File: src/rtl/gray_mon_pkg.sv
// Shared types, fault-code bit positions and the Gray decode helper for the
// Gray-sequence monitor.
package gray_mon_pkg;

  // Monitor lock state
  typedef enum logic [1:0] {
    UNLOCKED = 2'd0,
    LOCKED   = 2'd1,
    FAULT    = 2'd2
  } state_t;

  // Bit positions inside err_code
  localparam int unsigned ERR_SKIP   = 0;
  localparam int unsigned ERR_SIGMIS = 1;
  localparam int unsigned ERR_STALL  = 2;
  localparam int unsigned ERR_BITS   = 3;

  // Widest Gray value the helper decodes; narrower values are zero-extended,
  // which leaves the decode of the low bits unchanged.
  localparam int unsigned GRAY_MAX_W = 32;

  // Gray to binary: top bit copies, each lower bit folds in the bit above.
  function automatic logic [GRAY_MAX_W-1:0] gray2bin(input logic [GRAY_MAX_W-1:0] g);
    logic [GRAY_MAX_W-1:0] b;
    b = '0;
    b[GRAY_MAX_W-1] = g[GRAY_MAX_W-1];
    for (int i = int'(GRAY_MAX_W) - 2; i >= 0; i--) begin
      b[i] = b[i+1] ^ g[i];
    end
    return b;
  endfunction

endpackage

File: src/rtl/gray_to_bin.sv
// Combinational W-bit Gray to binary decoder.
module gray_to_bin
  import gray_mon_pkg::*;
#(
  parameter int unsigned W = 13
) (
  input  logic [W-1:0] gray,
  output logic [W-1:0] bin_c
);

  // Widen, decode, and narrow back to W bits
  always_comb begin
    bin_c = W'(gray2bin(GRAY_MAX_W'(gray)));
  end

endmodule

File: src/rtl/gray_seq_monitor.sv
// Gray-sequence monitor: decodes the upstream Gray count, checks that it
// advances by exactly one per valid sample, checks the zero marker, and
// counts wrap-arounds. Fault causes accumulate until clr_err.
module gray_seq_monitor
  import gray_mon_pkg::*;
#(
  parameter int unsigned CBITS     = 13,
  parameter int unsigned WRAP_BITS = 8
) (
  input  logic                 clk,
  input  logic                 rst_n,
  input  logic                 in_vld,
  input  logic [CBITS-1:0]     gray_in,
  input  logic                 sig_in,
  input  logic                 clr_err,
  output logic [CBITS-1:0]     bin_out,
  output logic                 bin_vld,
  output logic [WRAP_BITS-1:0] wrap_cnt,
  output logic                 wrap_pulse,
  output logic                 locked,
  output logic                 err,
  output logic [ERR_BITS-1:0]  err_code
);

  localparam logic [CBITS-1:0]     CNT_MAX  = '1;
  localparam logic [WRAP_BITS-1:0] WRAP_MAX = '1;

  state_t               state;
  logic [CBITS-1:0]     prev_bin;
  logic [CBITS-1:0]     dec_c;
  logic [CBITS-1:0]     prev_inc_c;
  logic                 stall_c;
  logic                 skip_c;
  logic                 sigmis_c;
  logic                 wrap_c;
  logic [ERR_BITS-1:0]  fail_c;

  gray_to_bin #(
    .W(CBITS)
  ) u_dec (
    .gray  (gray_in),
    .bin_c (dec_c)
  );

  // Sequence, marker and wrap checks on the current sample against prev_bin
  always_comb begin
    prev_inc_c = '0;
    stall_c    = 1'b0;
    skip_c     = 1'b0;
    sigmis_c   = 1'b0;
    wrap_c     = 1'b0;
    fail_c     = '0;

    prev_inc_c = prev_bin + CBITS'(1);
    stall_c    = (dec_c == prev_bin);
    skip_c     = !stall_c && (dec_c != prev_inc_c);
    sigmis_c   = sig_in != (gray_in == '0);
    wrap_c     = in_vld && (state != UNLOCKED) &&
                 (prev_bin == CNT_MAX) && (dec_c == '0);

    fail_c[ERR_SKIP]   = skip_c;
    fail_c[ERR_SIGMIS] = sigmis_c;
    fail_c[ERR_STALL]  = stall_c;
  end

  // Decode register, wrap tracking and lock/fault state machine
  always_ff @(posedge clk) begin
    if (!rst_n) begin
      state      <= UNLOCKED;
      prev_bin   <= '0;
      bin_out    <= '0;
      bin_vld    <= 1'b0;
      wrap_cnt   <= '0;
      wrap_pulse <= 1'b0;
      locked     <= 1'b0;
      err        <= 1'b0;
      err_code   <= '0;
    end else begin
      bin_vld    <= in_vld;
      wrap_pulse <= wrap_c;

      if (in_vld) begin
        bin_out  <= dec_c;
        prev_bin <= dec_c;
      end

      // Wrap counter survives clr_err; only reset clears it
      if (wrap_c && (wrap_cnt != WRAP_MAX)) begin
        wrap_cnt <= wrap_cnt + WRAP_BITS'(1);
      end

      if (clr_err) begin
        // Clear wins over any same-cycle failure; next valid sample re-seeds
        state    <= UNLOCKED;
        locked   <= 1'b0;
        err      <= 1'b0;
        err_code <= '0;
      end else if (in_vld) begin
        case (state)
          UNLOCKED: begin
            // Only the zero-marker check is meaningful on the seed sample
            if (sigmis_c) begin
              state                <= FAULT;
              err                  <= 1'b1;
              err_code[ERR_SIGMIS] <= 1'b1;
            end else begin
              state  <= LOCKED;
              locked <= 1'b1;
            end
          end
          LOCKED: begin
            if (|fail_c) begin
              state    <= FAULT;
              locked   <= 1'b0;
              err      <= 1'b1;
              err_code <= err_code | fail_c;
            end
          end
          FAULT: begin
            err_code <= err_code | fail_c;
          end
          default: begin
            state  <= UNLOCKED;
            locked <= 1'b0;
          end
        endcase
      end
    end
  end

endmodule

File: config.mk
export PLATFORM = ihp-sg13g2
export DESIGN_NAME = gray_seq_monitor
export DESIGN_NICKNAME = d
export VERILOG_FILES = /design/src/rtl/gray_mon_pkg.sv /design/src/rtl/gray_to_bin.sv /design/src/rtl/gray_seq_monitor.sv
export SDC_FILE = /design/constraint.sdc
export NUM_CORES = 1
export LEC_CHECK = 0
export ABC_AREA = 1
export BUFFER_PORTS_ARGS = -buffer_cell sg13g2_buf_1
export CAP_MARGIN = 0
export CELL_PAD_IN_SITES_DETAIL_PLACEMENT = 1
export CELL_PAD_IN_SITES_GLOBAL_PLACEMENT = 1
export CORE_ASPECT_RATIO = 0.8
export CORE_MARGIN = 17
export CORE_UTILIZATION = 28
export CTS_CLUSTER_DIAMETER = 30
export DETAILED_ROUTE_END_ITERATION = 10
export PLACE_DENSITY = 0.67
export SYNTH_ARGS = -nofsm -noshare
export SYNTH_HDL_FRONTEND = slang
export SYNTH_SLANG_ARGS = --single-unit
File: constraint.sdc
create_clock -name clk -period 4.4 [get_ports clk]
set_clock_uncertainty 0.15 [all_clocks]
set_input_delay 0.22 -clock clk [delete_from_list [all_inputs] [get_ports clk]]
set_output_delay 0.22 -clock clk [all_outputs]
set_load 0.03 [all_outputs]
Word-level counts from Yosys, hierarchy flattened
Cells that the tools add are included.
W data, S select, Z words.
Word-level totals
  register bits after elaboration: 30
  input port bits: 18
  output and inout port bits: 28
  logic and storage cells: 69
Cells by class
  $add $sub $neg: 2
  eq/ne operators: 10
  multiplexer cells: 13
  bitwise operators: 15
  reductions and logical operators: 20
Operators by type and width (count)
  $logic_not A13 Y1: 2
  $add A13 B1 Y13 const B: 1
  $eq A13 B13 Y1: 1
  $eq A13 B13 Y1 const B: 1
  $ne A13 B13 Y1: 1
  $reduce_and A4 Y1: 3
  $xor A1 B1 Y1: 12
  $add A8 B1 Y8 const B: 1
  $ne A8 B8 Y1 const B: 1
  $ne A2 B2 Y1 const B: 3
  $pmux W1 S2: 3
  $pmux W1 S3: 2
  $pmux W2 S3: 1
  $reduce_and A3 Y1: 2
  $reduce_bool A2 Y1: 3
  $logic_and A1 B1 Y1: 5
  $mux W1: 4
  $mux W2: 2
  $mux W3: 1
  $or A3 B3 Y3: 1
  $reduce_bool A3 Y1: 1
  $reduce_or A3 Y1: 1
  $eq A2 B1 Y1 const B: 1
  $eq A2 B2 Y1 const B: 1
  other kinds (5): 6

Longest topological paths before layout
  word-level depth: 18
  depth in mapped cells: 29
  gate-level depth less buffers: 29

Hierarchy
A second synthesis with hierarchy kept.
Unflattened totals
  cell total of the unflattened synthesis: 322
  area total of the unflattened synthesis: 4075.1 µm²
By module, submodules not included
  gray_seq_monitor: instances 1, cells an instance 264, area each 3570.7 µm², sequential area each 1469.7 µm²
  gray_to_bin: instances 1, cells an instance 58, area each 504.4 µm², sequential area each 0.0 µm²

Worst setup path before layout
No wires, ideal clock.
  path kind: flip-flop to flip-flop
  start point: register prev_bin[1]
  end point: register err_code[0]
  library setup time: 118 ps
  arrival time: 2193 ps
  data required time: 4132 ps
  path slack: 1940 ps
  cell stages (with the launch flop): 26
  buffers on the path: 0
  period minus slack after synthesis: 2460 ps
  cell sequence: dfrbpq_1 > nand2_2 > nor2_2 > inv_1 > nor2_2 > inv_1 > nor2_1 > nand2_2 > nor2_2 > nand2_2 > nor2b_1 > nand3_1 > nor2b_2 > xor2_1 > nand4_1 > a21oi_1 > nand2_1 > a21oi_1 > nor2b_1 > nand3_1 > a21oi_1 > nand3_1 > nand3_1 > nor2b_1 > nor2b_1 > nor2b_1
On the way
  word-level cells in the longest chain between the ends: 6
  elaborated cells on any way between the ends: 11
  classes of those cells: add/sub (1); eq/ne (3); mux (2); bitwise (1); reduce/logical (4)
RTL lines
  start: declaration: RTL line gray_seq_monitor.sv:29  | logic [CBITS-1:0] prev_bin;
  start signal: assignment: RTL line gray_seq_monitor.sv:70  | prev_bin <= '0;
  start signal: assignment: RTL line gray_seq_monitor.sv:84  | prev_bin <= dec_c;
  $add A13 B1 Y13 / $eq A13 B13 Y1 (equally long branches): RTL line gray_seq_monitor.sv:54, gray_seq_monitor.sv:55
  $ne A13 B13 Y1 / $logic_not A1 Y1 (equally long branches): RTL line gray_seq_monitor.sv:56  | skip_c = !stall_c && (dec_c != prev_inc_c);
  $logic_and A1 B1 Y1: RTL line gray_seq_monitor.sv:56
  $reduce_or A3 Y1 / $or A3 B3 Y3 (equally long branches): RTL line gray_seq_monitor.sv:112, gray_seq_monitor.sv:116, gray_seq_monitor.sv:120
  $ne A2 B2 Y1 (no line) / $mux W3 (equally long branches)
  $reduce_and A3 Y1 (no line) / $pmux W1 S2 (equally long branches)
  end signal: assignment: RTL line gray_seq_monitor.sv:116  | err_code <= err_code | fail_c;
  end signal: assignment: RTL line gray_seq_monitor.sv:120  | err_code <= err_code | fail_c;
  end: declaration: RTL line gray_seq_monitor.sv:22  | output logic [ERR_BITS-1:0] err_code
Parallel ways exist; a longest one is shown, timed or not. The select of a mux whose other input is x is not followed.
A chain may end at the register's enable or synchronous reset.

Worst setup path in the final report
Ends and elaborated chain as after synthesis.

==> reports/qor.yml <==
outcome:
  status: "completed"
placement:
  gp_congestion: 0.482
  place_hpwl_um: 6900
  dp.cells: 359
  portBuffers: 45
routing:
  ant_nets: 0
  drc: 0
  drt_wl_total_um: 8180
  firstDrtPassIters: 4
  vias: 1967
  drtIter0Drc: 71
  viasPerCell: 5.32
  wl_per_cell_um: 22.1
sta:
  drv_fanout: 0
  min_period_ns: 2.71
  hold_violations: 0
  tightest_slew_ns: 0.243
  slew-limit-headroom: 0.903
  max_freq_ghz: 0.369
  slew_viol_final: 0
  tns_ns: 0
  setup_viol: 0
  rsz0062_at_grt: "no"
  min_period_over_period: 0.616
  holdWs_ns: 0.0538
power_and_ir_drop:
  p_total_uw: 641
  powerDensity_mw_per_mm2: 148
  power.leakage_uw: 0.487
  ir_worst_vdd_mv: 1.76
final_layout:
  area_growth_pct: 18.5
  num_antenna_cells: 0
  utilization: 0.346
  drive_gt1_frac: 0.0919
  nets: 388
  fin_cells: 370
floorplanning:
  tap_cells: 0
  dieArea_mm2: 0.0221
  io_pins: 46
  die_y_um: 136
  row_count: 26
  die_w_um: 162
  core_mm2: 0.0125
  start_util: 0.292
clocking:
  h-tree-depth: 3
  clock_path_buffers: 2
  cts_tree: "built"
  path_clk_slew_ns: 0.04
  cts_buffers: 9
  ctsRootBufferMaster: "buf_4"
  hold_buffers: 0
  clk_latency_ns: 0.22
  post-cts-setup-buffer-count: 0
  cts-resized-gates: 0
  cts_sinks: 30
setup_path:
  critical_path_class: "reg -> reg"
  r2r_cells: 25
  path_delay_family: "simple AND/OR/NAND/NOR gates"
  start_kind: "flop"
  path_depth: 25
  crit_buf_inv: 2
  path_max_fanout: 6
  cp_slowest_cell: "nand3_1"
  path_common_cell: "nor2b_1"
  worst-r2r-setup-slack_ns: 1.69
  worstPathRequired_ns: 4.35
  crit_arrival_ns: 2.67
  critPathCaptureType: "flop"
  critPathMaxStageDelay_ns: 0.24
grt:
  grt_pass1_vias: 2208
  antenna_found_initial: 0
  grt_usage: 0.0543
  grt_max_degree: 9
  grt_pass1_wl_um: 13500
  grt_overflow: 0
synthesis:
  synth-simple-area-share: 0.354
  netlist_area_mm2: 0.00367
  synth_commonest_cells: "nand2_1 (42), inv_1 (40), nand3_1 (31)"
  synth.largest_area_cell: "dfrbpq_1"
  netlist.area_leader.share: 0.401
  synth_mux_area_frac: 0
  yosysMostFrequentCell: "nand2_1"
  synth_area_per_cell_um2: 12.9
  synth_flop_cell: "dfrbpq_1"
  ys_seq_area_frac: 0.401
  synth-xor-area-share: 0.0593
  yosys-top-cells-area: "dfrbpq_1 (40%), nand2_1 (8.3%), nand3_1 (7.7%)"
  synth_compound_gate_area_share: 0.107
  ys_types: 25
  yosysWarnings: 1
  ys_ff_latch: 30
  synth_comb_area_leader: "simple AND/OR/NAND/NOR gates"
  syn_inst: 284
min_path:
  hp-class: "in -> reg"
  worstHoldPathCells: 3
run:
  max-cap-violations: 0
tightest hold or removal path: stages:
cell and delay (ns):
buf_1 0.05, nor2_1 0.04, nor2b_1 0.07
stage by stage:
| stage | area (um2) | setup slack (ns) |
|---|---|---|
| after floorplan | 3880 | 1.94 |
| after global placement | 4210 | 1.57 |
| after detailed placement | 4210 | 1.48 |
| after CTS | 4350 | 1.66 |
| after global routing | 4350 | 1.24 |
| final | 4350 | 1.69 |
layout make-up:
cell class / instances / area (um2)
inverters: 42 / 232
repair buffers: 52 / 377
clock inverters: 2 / 10.9
fillers: 974 / 8200
clock buffers: 9 / 131
tie cells: 30 / 218
flip-flops and latches: 30 / 1470
multi-input cells: 205 / 1910
cells by family (layout without fill, tap and decap cells):
group           after synthesis  count (layout)
buf+inv                      48             105
compound gates               43              43
xor+xnor                     15              15
simple gates                147             147
flops                        30              30
other cells                   1              30
cells in the final DEF, fill, tap and decap left out, drive strengths merged:
cell / count
a21o: 1
a21oi: 26
and2: 2
buf: 61
dfrbpq: 30
inv: 44
nand2: 60
nand2b: 6
nand3: 31
nand3b: 2
nand4: 5
nor2: 19
nor2b: 10
nor3: 9
nor4: 3
o21ai: 16
tiehi: 30
xnor2: 12
xor2: 3
registers in the layout (all words and copies together) (netlist names):
register / flops
bin_vld: 1
wrap_pulse: 1
state: 2
err: 1
wrap_cnt: 8
prev_bin: 13
err_code: 3
locked: 1
worst paths after layout:
check,start,endpoint
min reg2reg,err_code[1],err_code[1]
min,clr_err,err_code[0]
max,prev_bin[1],err_code[0]
max reg2reg,prev_bin[1],err_code[0]
routing by layer:
layer   wire length [um]  share of wire  GRT usage  vias to the layer above
Metal1                 -              -          -                     1084
Metal4                46         0.0056          0                        0
Metal3              3740           0.46     0.0889                        8
Metal5                 0              0          0                        -
Metal2              4390           0.54      0.134                      875
report_power, final:
group | total (uW) | internal [uW] | switching (uW)
clock network | 147 | 76.1 | 70.0
logic | 104 | 34.5 | 70.0
registers | 390 | 382 | 8.11
No activity file was read; power rests on OpenSTA's default activity.
